$ cat src/rtl/nbit_alu_pkg.sv
// rtl/nbit_alu_pkg.sv - shared defaults and state type for the ALU descrambler slice
package nbit_alu_pkg;

  localparam int          DEF_WIDTH  = 32;
  localparam int          DEF_LFSR_W = 32;
  localparam logic [31:0] DEF_POLY   = 32'h8020_0003;
  localparam logic [31:0] DEF_SEED   = 32'h0000_0001;

  typedef enum logic {
    SYNC = 1'b0,
    RUN  = 1'b1
  } desc_state_e;

endpackage

$ cat src/rtl/nbit_lfsr_step.sv
// rtl/nbit_lfsr_step.sv - combinational multi-step Fibonacci LFSR with keystream taps
module nbit_lfsr_step #(
  parameter int                LFSR_W = 32,
  parameter logic [LFSR_W-1:0] POLY   = 32'h8020_0003,
  parameter int                STEPS  = 32
) (
  input  logic [LFSR_W-1:0] state,
  output logic [LFSR_W-1:0] next_state,
  output logic [STEPS-1:0]  ks
);

  logic [LFSR_W-1:0] s;
  logic              fb;

  // Keystream bit i is the MSB before step i, so ks[0] comes from the incoming state.
  always_comb begin
    s  = state;
    fb = 1'b0;
    ks = '0;
    for (int i = 0; i < STEPS; i++) begin
      ks[i] = s[LFSR_W-1];
      fb    = ^(s & POLY);
      s     = {s[LFSR_W-2:0], fb};
    end
    next_state = s;
  end

endmodule

$ cat src/rtl/nbit_xor_descrambler.sv
// rtl/nbit_xor_descrambler.sv - additive XOR descrambler with one-deep output register
module nbit_xor_descrambler
  import nbit_alu_pkg::*;
#(
  parameter int                WIDTH  = DEF_WIDTH,
  parameter int                LFSR_W = DEF_LFSR_W,
  parameter logic [LFSR_W-1:0] POLY   = DEF_POLY,
  parameter logic [LFSR_W-1:0] SEED   = DEF_SEED
) (
  input  logic              clk,
  input  logic              rst_n,
  input  logic              load_seed,
  input  logic [LFSR_W-1:0] seed_in,
  input  logic              in_valid,
  output logic              in_ready,
  input  logic [WIDTH-1:0]  in_data,
  output logic              out_valid,
  input  logic              out_ready,
  output logic [WIDTH-1:0]  out_data,
  output logic              synced,
  output logic [15:0]       word_cnt
);

  desc_state_e       state_q, state_d;
  logic [LFSR_W-1:0] lfsr_q;
  logic [LFSR_W-1:0] lfsr_adv;
  logic [WIDTH-1:0]  ks;
  logic [LFSR_W-1:0] seed_eff;
  logic              out_valid_q;
  logic [WIDTH-1:0]  out_data_q;
  logic [15:0]       word_cnt_q;
  logic              accept;

  nbit_lfsr_step #(
    .LFSR_W (LFSR_W),
    .POLY   (POLY),
    .STEPS  (WIDTH)
  ) u_step (
    .state      (lfsr_q),
    .next_state (lfsr_adv),
    .ks         (ks)
  );

  // A zero seed would lock the LFSR at zero forever.
  assign seed_eff = (seed_in == '0) ? SEED : seed_in;

  always_ff @(posedge clk or negedge rst_n) begin
    if (!rst_n) state_q <= SYNC;
    else        state_q <= state_d;
  end

  // Reseed cycles block acceptance so no word sees a stale keystream.
  always_comb begin
    state_d  = state_q;
    in_ready = 1'b0;
    case (state_q)
      SYNC: begin
        if (load_seed) state_d = RUN;
      end
      RUN: begin
        in_ready = !load_seed && (!out_valid_q || out_ready);
      end
      default: state_d = SYNC;
    endcase
  end

  assign accept = in_valid && in_ready;

  always_ff @(posedge clk or negedge rst_n) begin
    if (!rst_n) begin
      lfsr_q      <= SEED;
      out_valid_q <= 1'b0;
      out_data_q  <= '0;
      word_cnt_q  <= '0;
    end else begin
      if (load_seed) begin
        lfsr_q     <= seed_eff;
        word_cnt_q <= '0;
      end else if (accept) begin
        lfsr_q     <= lfsr_adv;
        word_cnt_q <= word_cnt_q + 16'd1;
      end
      if (accept) begin
        out_data_q  <= in_data ^ ks;
        out_valid_q <= 1'b1;
      end else if (out_ready) begin
        out_valid_q <= 1'b0;
      end
    end
  end

  assign out_valid = out_valid_q;
  assign out_data  = out_data_q;
  assign word_cnt  = word_cnt_q;
  assign synced    = (state_q == RUN);

endmodule

$ cat config.mk
export PLATFORM = asap7
export DESIGN_NAME = nbit_xor_descrambler
export DESIGN_NICKNAME = d
export VERILOG_FILES = /design/src/rtl/nbit_alu_pkg.sv /design/src/rtl/nbit_lfsr_step.sv /design/src/rtl/nbit_xor_descrambler.sv
export SDC_FILE = /design/constraint.sdc
export NUM_CORES = 1
export LEC_CHECK = 0
export BUFFER_PORTS_ARGS = -buffer_cell BUFx2_ASAP7_75t_R
export CAP_MARGIN = 40
export CORE_ASPECT_RATIO = 1.75
export CORE_MARGIN = 2
export CORE_UTILIZATION = 51
export CORNER = BC
export DETAILED_ROUTE_END_ITERATION = 10
export GPL_ROUTABILITY_DRIVEN = 1
export HOLD_SLACK_MARGIN = 10.0
export PLACE_DENSITY_LB_ADDON = 0.15
export SYNTH_ARGS = -nofsm -noshare
export SYNTH_HDL_FRONTEND = slang
export SYNTH_SLANG_ARGS = --single-unit
$ cat constraint.sdc
# times in ps, capacitances in fF
create_clock -name clk -period 310 [get_ports clk]
set_input_delay 46.5 -clock clk [delete_from_list [all_inputs] [get_ports clk]]
set_output_delay 46.5 -clock clk [all_outputs]
set_load 0.5 [all_outputs]
# Word-level counts from Yosys, hierarchy flattened
# Index checks and enable logic that the tools add are counted.
[totals]
inputBits = 69
n_memories = 0
elab_cells = 57
out_inout_bits = 51
register_bits = 82
ramBits = 0
mem_bits_ro = 0
latch_bits = 0
[op_classes]
muxes = 10
n_addsub = 1
order_cmp = 0
eq_ne = 0
bitwise = 1
mul = 0
shift = 0
reduce_logical = 40
div_mod_pow = 0
[ops]
columns = ["op", "n"]
rows = [
  ["$reduce_xor 32->1", 32],
  ["$mux 32", 3],
  ["$logic_not 32->1", 1],
  ["$mux 16", 2],
  ["$xor 32x32->32", 1],
  ["$add 16x1->16 const B", 1],
  ["$mux 1", 5],
  ["$reduce_bool 2->1", 2],
  ["$logic_and 1x1->1", 2],
  ["$logic_not 1->1", 2],
  ["$logic_or 1x1->1", 1],
]

# Depth between registers and ports, before layout
# Gate-level depths: netlist of run 1.
[logic_depth]
ltp_word = 34
ltp_mapped = 11

# Cells and area by module
# From an unflattened synthesis of run 1, not the netlist that was laid out.
[unflattened]
hier_cells = 593
area_unflattened_um2 = 86.401
[modules_own_cells]
columns = ["module", "instances", "seq_area_each_um2", "area_each_um2", "cells_each"]
rows = [
  ["nbit_xor_descrambler", 1, 31.085, 64.648, 436],
  ["nbit_lfsr_step", 1, 0.000, 21.753, 157],
]

# Least setup slack after synthesis of run 1
# Ideal clock, no wire load.
[synth_timing]
path_type = "register to register"
start = "register state_q, in the netlist synced"
end = "register word_cnt_q[15], in the netlist word_cnt[15]"
arrival_time_ps = 317.6
n_path_buf = 0
t_required_ps = 294.8
path_stages_with_launch = 11
period_less_slack_ps = 332.8
setup_slack_ps = -22.8
path_cell_list = "DFFASRHQNx1 -> OR2x2 -> OR5x1 -> OR4x1 -> OR3x1 -> OR2x2 -> OR3x1 -> OR3x1 -> OR3x2 -> OR3x1 -> AOI21x1"
[synth_between]
elab_chain_len = 3
[synth_rtl]
columns = ["element", "line", "text"]
rows = [
  ["start: declaration", "nbit_xor_descrambler.sv:24", "desc_state_e state_q, state_d;"],
  ["start signal: assignment", "nbit_xor_descrambler.sv:49", "else state_q <= state_d;"],
  ["$mux 1", "nbit_xor_descrambler.sv:56", "case (state_q)"],
  ["$logic_and 1x1->1", "nbit_xor_descrambler.sv:67", "assign accept = in_valid && in_ready;"],
  ["$reduce_bool 2->1 (no source line)", "--", ""],
  ["end signal: assignment", "nbit_xor_descrambler.sv:81", "word_cnt_q <= word_cnt_q + 16'd1;"],
  ["end: declaration", "nbit_xor_descrambler.sv:31", "logic [15:0] word_cnt_q;"],
]
# No other way between the ends.
# A chain may end at the register's enable or synchronous reset.

# Worst setup path in the final report of run 1
[layout_timing]
start = "register lfsr_q[21]"
end = "register lfsr_q[8]"
[layout_between]
elab_chain_len = 26
[layout_rtl]
columns = ["element", "line", "text"]
rows = [
  ["start: declaration", "nbit_xor_descrambler.sv:25", "logic [LFSR_W-1:0] lfsr_q;"],
  ["start signal: assignment", "nbit_xor_descrambler.sv:80", "lfsr_q <= lfsr_adv;"],
  ["$reduce_xor 32->1 (23 in series)", "nbit_lfsr_step.sv:22", "fb = ^(s & POLY);"],
  ["$reduce_xor 32->1 *", "nbit_lfsr_step.sv:22", ""],
  ["$mux 32 *", "nbit_xor_descrambler.sv:79", "end else if (accept) begin"],
  ["$mux 32 *", "nbit_xor_descrambler.sv:76", "if (load_seed) begin"],
]
# Every way passes the cells marked *; elsewhere a longest branch is shown, timed or not. The select of a mux whose other input is x is not followed.

==> results of run 1 <==
[synth_stat cells]
cell and number:
XNOR2x2 116, OA222x2 1, OR3x2 1, AND2x2 39, OR5x1 4, NAND2x1 7, OAI21x1 6, AOI21x1 1
BUFx2 19, TIEHIx1 1, OR4x1 7, AND3x1 9, AO221x1 30, DFFASRHQNx1 82, NOR2x1 32, INVx1 55
BUFx3 2, XOR2x2 28, AO32x1 1, OR2x2 3, AO21x1 35, OR3x1 6, XNOR2x1 8
[layout make-up]
cell class	instances	area, um^2	area share [%]
tie cells	82	3.59	3.58
clock inverters	4	0.321	0.320
inverters	55	2.41	2.40
clock buffers	12	1.14	1.13
flip-flops and latches	82	31.1	31.0
well taps	118	3.44	3.43
multi-input cells	334	42.7	42.6
repair buffers	194	15.5	15.5
[timing repair]
| action | in CTS | in global routing |
|---|---|---|
| endpoints found under the setup margin | 5 | 8 |
| setup buffers | 3 | 7 |
| pin swaps | 9 | 13 |
| resized for setup | 0 | 1 |
| endpoints found under the hold margin | 0 | 1 |
| hold buffers | 0 | 1 |
[how the worst max path moves through the flow]
stage          cells after the start       start            to  slack, ps
2_1_floorplan                     10      synced  word_cnt[15]        -18
3_3_place_gp                      11   load_seed  word_cnt[15]         -1
3_5_place_dp                      11   load_seed  word_cnt[15]         -3
4_1_cts                           10  lfsr_q[18]     lfsr_q[0]         -6
5_1_grt                           10  lfsr_q[21]     lfsr_q[8]        -10
6_report                          10  lfsr_q[21]     lfsr_q[8]         -8
[through the flow]
step	TNS, ps	worst slack (ps)	util [%]
finish	-25.1	-8.47	68.1
global route	-45.5	-10.3	68.1
CTS	-20.5	-5.90	67.7
detailed placement	-9.60	-3.05	66.4
global placement	-1.06	-1.06	66.4
floorplan	-70.1	-17.9	-
[kinds of logic (layout without fill, tap and decap cells)]
kind of cell	Yosys count	after routing	synth area share (%)
AO/OA/AOI/OAI	74	74	11.0
XOR/XNOR	152	152	31.5
buffers and inverters	76	265	5.10
flip-flops	82	82	39.9
other	1	82	0.0562
AND/OR/NAND/NOR	108	108	12.4
[placed cells by master, fill, tap and decap left out, types with 3 or more instances in the layout]
master,n
AND2x2,39
AND3x1,9
AO21x1,35
AO221x1,30
BUFx2,123
BUFx3,68
BUFx4,9
BUFx6f,5
DFFASRHQNx1,82
INVx1,55
INVx3,3
NAND2x1,7
NOR2x1,32
OAI21x1,6
OR2x2,3
OR3x1,6
OR4x1,7
OR5x1,4
TIEHIx1,82
XNOR2x1,8
XNOR2x2,116
XOR2x2,28
[registers in the layout, summed over array words and instances, names as in the netlist]
register / flops
out_data: 32
out_valid: 1
word_cnt: 16
lfsr_q: 32
synced: 1
[routing by layer]
metal | GRT usage (%) | vias to the layer above | share of wire (%)
M6 | 0 | 0 | 0
M4 | 2.75 | 84 | 9.6
M5 | 3.23 | 0 | 5.5
M7 | 0 | - | 0
M2 | 16.0 | 3088 | 31
M1 | - | 2019 | -
M3 | 19.7 | 383 | 54
==> results.cfg, run 1 <==
[worst_setup_path]
crit_chain = XOR2x2 -> XNOR2x2 -> XOR2x2 -> XNOR2x2 -> XNOR2x2 -> XNOR2x2 -> XNOR2x1 -> XNOR2x2 -> XNOR2x1 -> AO221x1
crit_required_ps = 344
critPathMaxFanout = 4
max_stage_delay_ps = 54
cp_num_buf_inv = 0
worstPathArrival_ps = 353
start_kind = flip-flop
regToRegSetupSlack_ps = -8
criticalPathCategory = reg2reg
reg2reg_depth = 10
r2r-start = lfsr_q[21]
crit_path_end_kind = flip-flop
path_common_cell = XNOR2x2
r2r_end = lfsr_q[8]
crit_family = XOR/XNOR gates
crit_slowest_cell = DFFASRHQNx1

[yosys]
ys_types = 23
netlist_area_um2 = 77.8
synth_area_per_cell_um2 = 0.158
ys_ff_latch = 82
ys_warn_count = 1
netlist.area_leader.share_pct = 39.9
yosysTopAreaCell = DFFASRHQNx1
synth_cells = 493
synth_area_leaders = DFFASRHQNx1 (40%), XNOR2x2 (24%), XOR2x2 (5.8%), AO221x1 (5.6%), AND2x2 (4.4%)
seq_area_frac_synth_pct = 39.9

[clocking]
root_buffer = BUFx4
cts_sinks = 82
path_clk_slew_ps = 19
clk_path_buf_depth = 2
cts-buffers-inserted = 9
htreeDepth = 3
clock_latency_ps = 48
cts_tree = built

[sta]
max_freq_ghz = 3.14
whs_ps = 12.4
hold_viol_final = 0
skew_ps = 3.61
fin_ws_ps = -8.47
rsz0062_at_grt = true
slew-limit-headroom_pct = 57.8
timing.final.crit_share_pct = 103
setup_violations = 5
maxSlewViolCount = 0
tightest_slew_ps = 135
min_period_ps = 318

[floorplan]
dieArea_um2 = 271
die_y_um = 20.3
rows = 59
dieWidth_um = 13.3
initial_core_util_pct = 52.9
core-area_um2 = 147
io_pins = 120

[route]
postRouteAntennaNets = 0
num_vias = 5574
route.detailed.drc = 0
m2_length_um = 598
drtPass1Iterations = 4
wl_m4_um = 189
vias_per_cell = 6.33
routed_wl_um = 1960
dr.first_iter.drc_count = 127
m3RoutedLength_um = 1060
wl_per_cell_um = 2.22

[finish]
fill_cells = 805
fin_area_um2 = 100
num_antenna_cells = 0
drive_above_1_share_pct = 52.2
fin_nets = 827
syn_to_final_growth_pct = 28.8
stdcell_count = 881

[status]
failed_checks = negative setup slack
status = finished, violations left

[grt]
grt_pass1_vias = 5308
grt_pass1_wl_um = 2950
grtUsageTotal_pct = 8.63
grt_overflow = 0
grt_max_degree = 45

[placed_design]
place_congestion = 0.560
postPlaceCellArea_um2 = 97.7
port_buffers = 119
hpwl_um = 1590
dpl.cell_count = 854

[run]
maxCapViolCount = 0

[worst_hold_path]
worstHoldPathType = in2async
Power of run 1 is left out: the tool's default activity adds up to more than one toggle a clock period on the data nets, which glitch-free logic cannot reach.
==> run 2: changes to the inputs <==
--- a/config.mk
+++ b/config.mk
@@ -5,13 +5,13 @@
 export SDC_FILE = /design/constraint.sdc
 export NUM_CORES = 1
 export LEC_CHECK = 0
-export BUFFER_PORTS_ARGS = -buffer_cell BUFx2_ASAP7_75t_R
 export CAP_MARGIN = 40
 export CORE_ASPECT_RATIO = 1.75
 export CORE_MARGIN = 2
-export CORE_UTILIZATION = 51
+export CORE_UTILIZATION = 58
 export CORNER = BC
 export DETAILED_ROUTE_END_ITERATION = 10
+export DONT_BUFFER_PORTS = 1
 export GPL_ROUTABILITY_DRIVEN = 1
 export HOLD_SLACK_MARGIN = 10.0
 export PLACE_DENSITY_LB_ADDON = 0.15
==> constraint.sdc (replaced) <==
# times in ps, capacitances in fF
create_clock -name clk -period 310 [get_ports clk]
set_input_delay 46.5 -clock clk [delete_from_list [all_inputs] [get_ports clk]]
set_output_delay 46.5 -clock clk [all_outputs]
set_load 5 [all_outputs]
==> results.cfg, run 2 (synthesis gave the netlist of run 1 again) <==
[status]
status = finished, violations left
failed_checks = negative setup slack

[worst_setup_path]
r2r-start = lfsr_q[21]
crit_required_ps = 344
reg2reg_depth = 10
start_kind = flip-flop
max_stage_delay_ps = 52
crit_slowest_cell = DFFASRHQNx1
crit_path_end_kind = flip-flop
worstPathArrival_ps = 353
criticalPathCategory = reg2reg
crit_family = XOR/XNOR gates
crit_chain = XNOR2x1 -> XNOR2x2 -> XNOR2x2 -> XNOR2x1 -> XNOR2x2 -> XNOR2x1 -> XNOR2x2 -> XNOR2x2 -> XNOR2x2 -> OA222x2
path_common_cell = XNOR2x2
regToRegSetupSlack_ps = -9
r2r_end = lfsr_q[0]
cp_num_buf_inv = 0
critPathMaxFanout = 4

[worst_hold_path]
min_to = out_data[16]
hold_path_depth = 2
worstHoldPathType = in2reg
min-delay-start = in_data[16]

[sta]
setup_violations = 6
timing.final.crit_share_pct = 103
tightest_slew_ps = 162
min_period_ps = 319
skew_ps = 3.66
rsz0062_at_grt = true
fin_tns_setup_ps = -33.8
fin_ws_ps = -8.83
max_freq_ghz = 3.14
maxSlewViolCount = 0
hold_viol_final = 0
slew-limit-headroom_pct = 49.4

[placed_design]
postPlaceCellArea_um2 = 88.4
dpl_worst_slack_ps = -4.61
hpwl_um = 1500
port_buffers = 0
place_congestion = 0.577

[finish]
layout_commonest_cell = XNOR2x2
num_antenna_cells = 0
fin_nets = 757
layout_common_cells = XNOR2x2 (116), DFFASRHQNx1 (82), TIEHIx1 (82)
syn_to_final_growth_pct = 22.1
fin_area_um2 = 95.0
drive_above_1_share_pct = 47.4

[grt]
grt_pass1_wl_um = 2900
grt_overflow = 0
grt_max_degree = 83
grtUsageTotal_pct = 9.59
grt_pass1_vias = 5024

[route]
postRouteAntennaNets = 0
dr.first_iter.drc_count = 135
num_vias = 5353
drtPass1Iterations = 4
wl_per_cell_um = 2.44
routed_wl_um = 1960
route.detailed.drc = 0
vias_per_cell = 6.66

[floorplan]
die_y_um = 19.3
dieWidth_um = 12.8
dieArea_um2 = 246
io_pins = 120
rows = 56
core-area_um2 = 131
initial_core_util_pct = 59.2

[clocking]
cts-buffers-inserted = 9
clock_latency_ps = 49
cts_tree = built
htreeDepth = 3
cts_sinks = 82
root_buffer = BUFx4
clk_path_buf_depth = 2
path_clk_slew_ps = 20

[run]
maxCapViolCount = 0
==> run 2: layout make-up <==
class / count / area [um^2]
inverter: 55 / 2.41
clock buffer: 12 / 1.30
clock inverter: 3 / 0.292
timing repair buffer: 124 / 10.3
sequential: 82 / 31.1
tie: 82 / 3.59
multi-input combinational: 334 / 42.7
fill: 678 / 36.5
tap: 112 / 3.27
==> run 2: per-stage QoR <==
| stage | hold WS, ps | util [%] | cells |
|---|---|---|---|
| 5_1_grt | 10.1 | 72.3 | 804 |
| 3_3_place_gp | 36.3 | 67.2 | 725 |
| 2_1_floorplan | 20.7 | - | 574 |
| 4_1_cts | 12.1 | 72.0 | 801 |
| 6_report | 12.8 | 72.3 | 804 |
| 3_5_place_dp | 37.2 | 67.2 | 725 |
==> run 2: worst reg2reg max path: cells and delay by family (launching register included) <==
kind,cells,stage delay [ps]
XOR/XNOR,9,230
AO/OA/AOI/OAI,1,24
flip-flops,1,52
==> run 2: what timing repair did <==
item / CTS / global route
setup endpoints to repair: 6 / 11
setup buffers: 6 / 2
hold buffers: 55 / 1
gates cloned: 0 / 0
pin swaps: 23 / 8
hold endpoints to repair: 115 / 2
==> run 2: routing by layer <==
layer / global-route usage (%) / routed length (um) / vias up
M1: - / - / 1878
M2: 17.0 / 545 / 2959
M3: 21.8 / 1030 / 424
M4: 3.69 / 255 / 92
M5: 3.94 / 129 / 0
M6: 0 / 0 / 0
M7: 0 / 0 / -
==> run 2: how the worst max path moves through the flow <==
stage	from	endpoint	slack, ps	depth (start not counted)
after global placement	lfsr_q[21]	lfsr_q[8]	-3	10
final	lfsr_q[21]	lfsr_q[0]	-9	10
after floorplan	synced	word_cnt[15]	-18	10
after CTS	lfsr_q[31]	lfsr_q[0]	-4	10
after global routing	lfsr_q[21]	lfsr_q[0]	-14	10
after detailed placement	lfsr_q[21]	lfsr_q[8]	-5	10
Power of run 2 is left out for the same reason.
==> run 3: changes to the inputs <==
--- a/config.mk
+++ b/config.mk
@@ -13,8 +13,9 @@
 export DETAILED_ROUTE_END_ITERATION = 10
 export DONT_BUFFER_PORTS = 1
 export GPL_ROUTABILITY_DRIVEN = 1
+export GPL_TIMING_DRIVEN = 0
 export HOLD_SLACK_MARGIN = 10.0
-export PLACE_DENSITY_LB_ADDON = 0.15
+export PLACE_DENSITY = 0.9
 export SYNTH_ARGS = -nofsm -noshare
 export SYNTH_HDL_FRONTEND = slang
 export SYNTH_SLANG_ARGS = --single-unit
==> results.cfg, run 3 (synthesis gave the netlist of run 1 again) <==
[finish]
final_util_pct = 72.0
num_antenna_cells = 0
syn_to_final_growth_pct = 21.6
multi_input_area_um2 = 42.7
fin_area_um2 = 94.7
layout_common_cells = XNOR2x2 (116), DFFASRHQNx1 (82), TIEHIx1 (82)
fin_nets = 748
seq_area_um2 = 31.1
layout_commonest_cell = XNOR2x2
drive_above_1_share_pct = 46.9
fill_cells = 518

[worst_setup_path]
reg2reg_depth = 11
start_kind = flip-flop
crit_path_end_kind = flip-flop
max_stage_delay_ps = 58
r2r-start = lfsr_q[18]
crit_slowest_cell = DFFASRHQNx1
criticalPathCategory = reg2reg
worstPathArrival_ps = 364
r2r_end = lfsr_q[1]
endpoint = lfsr_q[1]
critPathMaxFanout = 4
crit_required_ps = 347
regToRegSetupSlack_ps = -17
crit_chain = XOR2x2 -> XNOR2x2 -> XNOR2x2 -> XNOR2x1 -> BUFx3 -> XNOR2x2 -> XNOR2x2 -> XNOR2x2 -> XNOR2x2 -> XNOR2x2 -> AO221x1
startpoint = lfsr_q[18]
path_common_cell = XNOR2x2

[floorplan]
rows = 56
io_pins = 120
die_y_um = 19.3
core-area_um2 = 131
dieArea_um2 = 246
initial_core_util_pct = 59.2
dieWidth_um = 12.8

[route]
dr.first_iter.drc_count = 204
wl_m4_um = 250
num_vias = 5612
m2_length_um = 526
vias_per_cell = 7.05
routed_wl_um = 2130
wl_per_cell_um = 2.67
postRouteAntennaNets = 0
drtPass1Iterations = 4
route.detailed.drc = 0
m3RoutedLength_um = 1130

[grt]
grt_max_degree = 83
grt_pass1_wl_um = 3050
grt_overflow = 0
grt_pass1_vias = 5138
grtUsageTotal_pct = 10.1

[sta]
tightest_slew_ps = 182
max_freq_ghz = 3.06
fin_ws_ps = -17.0
hold_viol_final = 0
slew-limit-headroom_pct = 43.0
min_period_ps = 327
skew_ps = 4.10
rsz0062_at_grt = true
setup_violations = 7
maxSlewViolCount = 0
timing.final.crit_share_pct = 105

[clocking]
cts_tree = built
htreeDepth = 3
clock_latency_ps = 50
path_clk_slew_ps = 23
cts-buffers-inserted = 9
cts_sinks = 82
clk_path_buf_depth = 2
root_buffer = BUFx4

[placed_design]
port_buffers = 0
dpl_worst_slack_ps = -37.9
place_congestion = 0.564
hpwl_um = 1490
postPlaceCellArea_um2 = 84.6

[run]
maxCapViolCount = 0

[worst_hold_path]
worstHoldPathType = in2async

[status]
status = finished, violations left
failed_checks = negative setup slack
-- run 3: cell count changes in the layout (fill, tap and decap cells not counted), sizes merged --
cell,change
CKINVDC,+2
BUF,-12
INV,+2
-- run 3: how the worst min path moves through the flow --
stage               startpoint      endpoint  slack [ps]  depth (start not counted)
global route        in_data[9]   out_data[9]          10                          2
floorplan                rst_n     lfsr_q[0]          21                          0
global placement         rst_n    lfsr_q[12]          38                          0
detailed placement       rst_n  out_data[28]          37                          0
finish                   rst_n  out_data[28]           8                          2
CTS                 seed_in[6]     lfsr_q[6]          10                          2
-- run 3: metrics by stage --
| stage | hold WS, ps | instances | setup TNS [ps] |
|---|---|---|---|
| after detailed placement | 37.4 | 686 | -274 |
| after floorplan | 20.7 | 574 | -70.3 |
| after global placement | 37.5 | 686 | -219 |
| final | 8.45 | 796 | -86.3 |
| after CTS | 10.3 | 780 | -58.8 |
| after global routing | 10.2 | 796 | -113 |
-- run 3: area by class of cell --
cell class,count,share of cell area [%]
clock inverters,7,1.22
inverters,55,2.54
multi-input cells,334,45.2
repair buffers,94,8.32
tie cells,82,3.79
flip-flops and latches,82,32.8
well taps,112,3.45
clock buffers,9,0.970
plain buffers,21,1.71
-- run 3: repair_timing --
| action | 4_1_cts | 5_1_grt |
|---|---|---|
| cloned | 0 | 0 |
| endpoints found under the hold margin | 114 | 7 |
| setup buffers | 42 | 9 |
| hold buffers | 36 | 7 |
| endpoints found under the setup margin | 15 | 9 |
| pin swaps | 31 | 17 |
-- run 3: layer usage --
metal  part of all wire (%)  global-route usage [%]
M5                       10                    5.58
M7                        0                       0
M3                       53                    23.3
M4                       12                    2.93
M6                        0                       0
M2                       25                    17.0
-- run 3: worst max-delay path, delay by kind of cell (launching register included) --
| kind | cells | cell delay, ps |
|---|---|---|
| flops | 1 | 58 |
| xor+xnor | 9 | 220 |
| buf+inv | 1 | 17 |
| compound gates | 1 | 17 |
Power of run 3 is left out for the same reason.
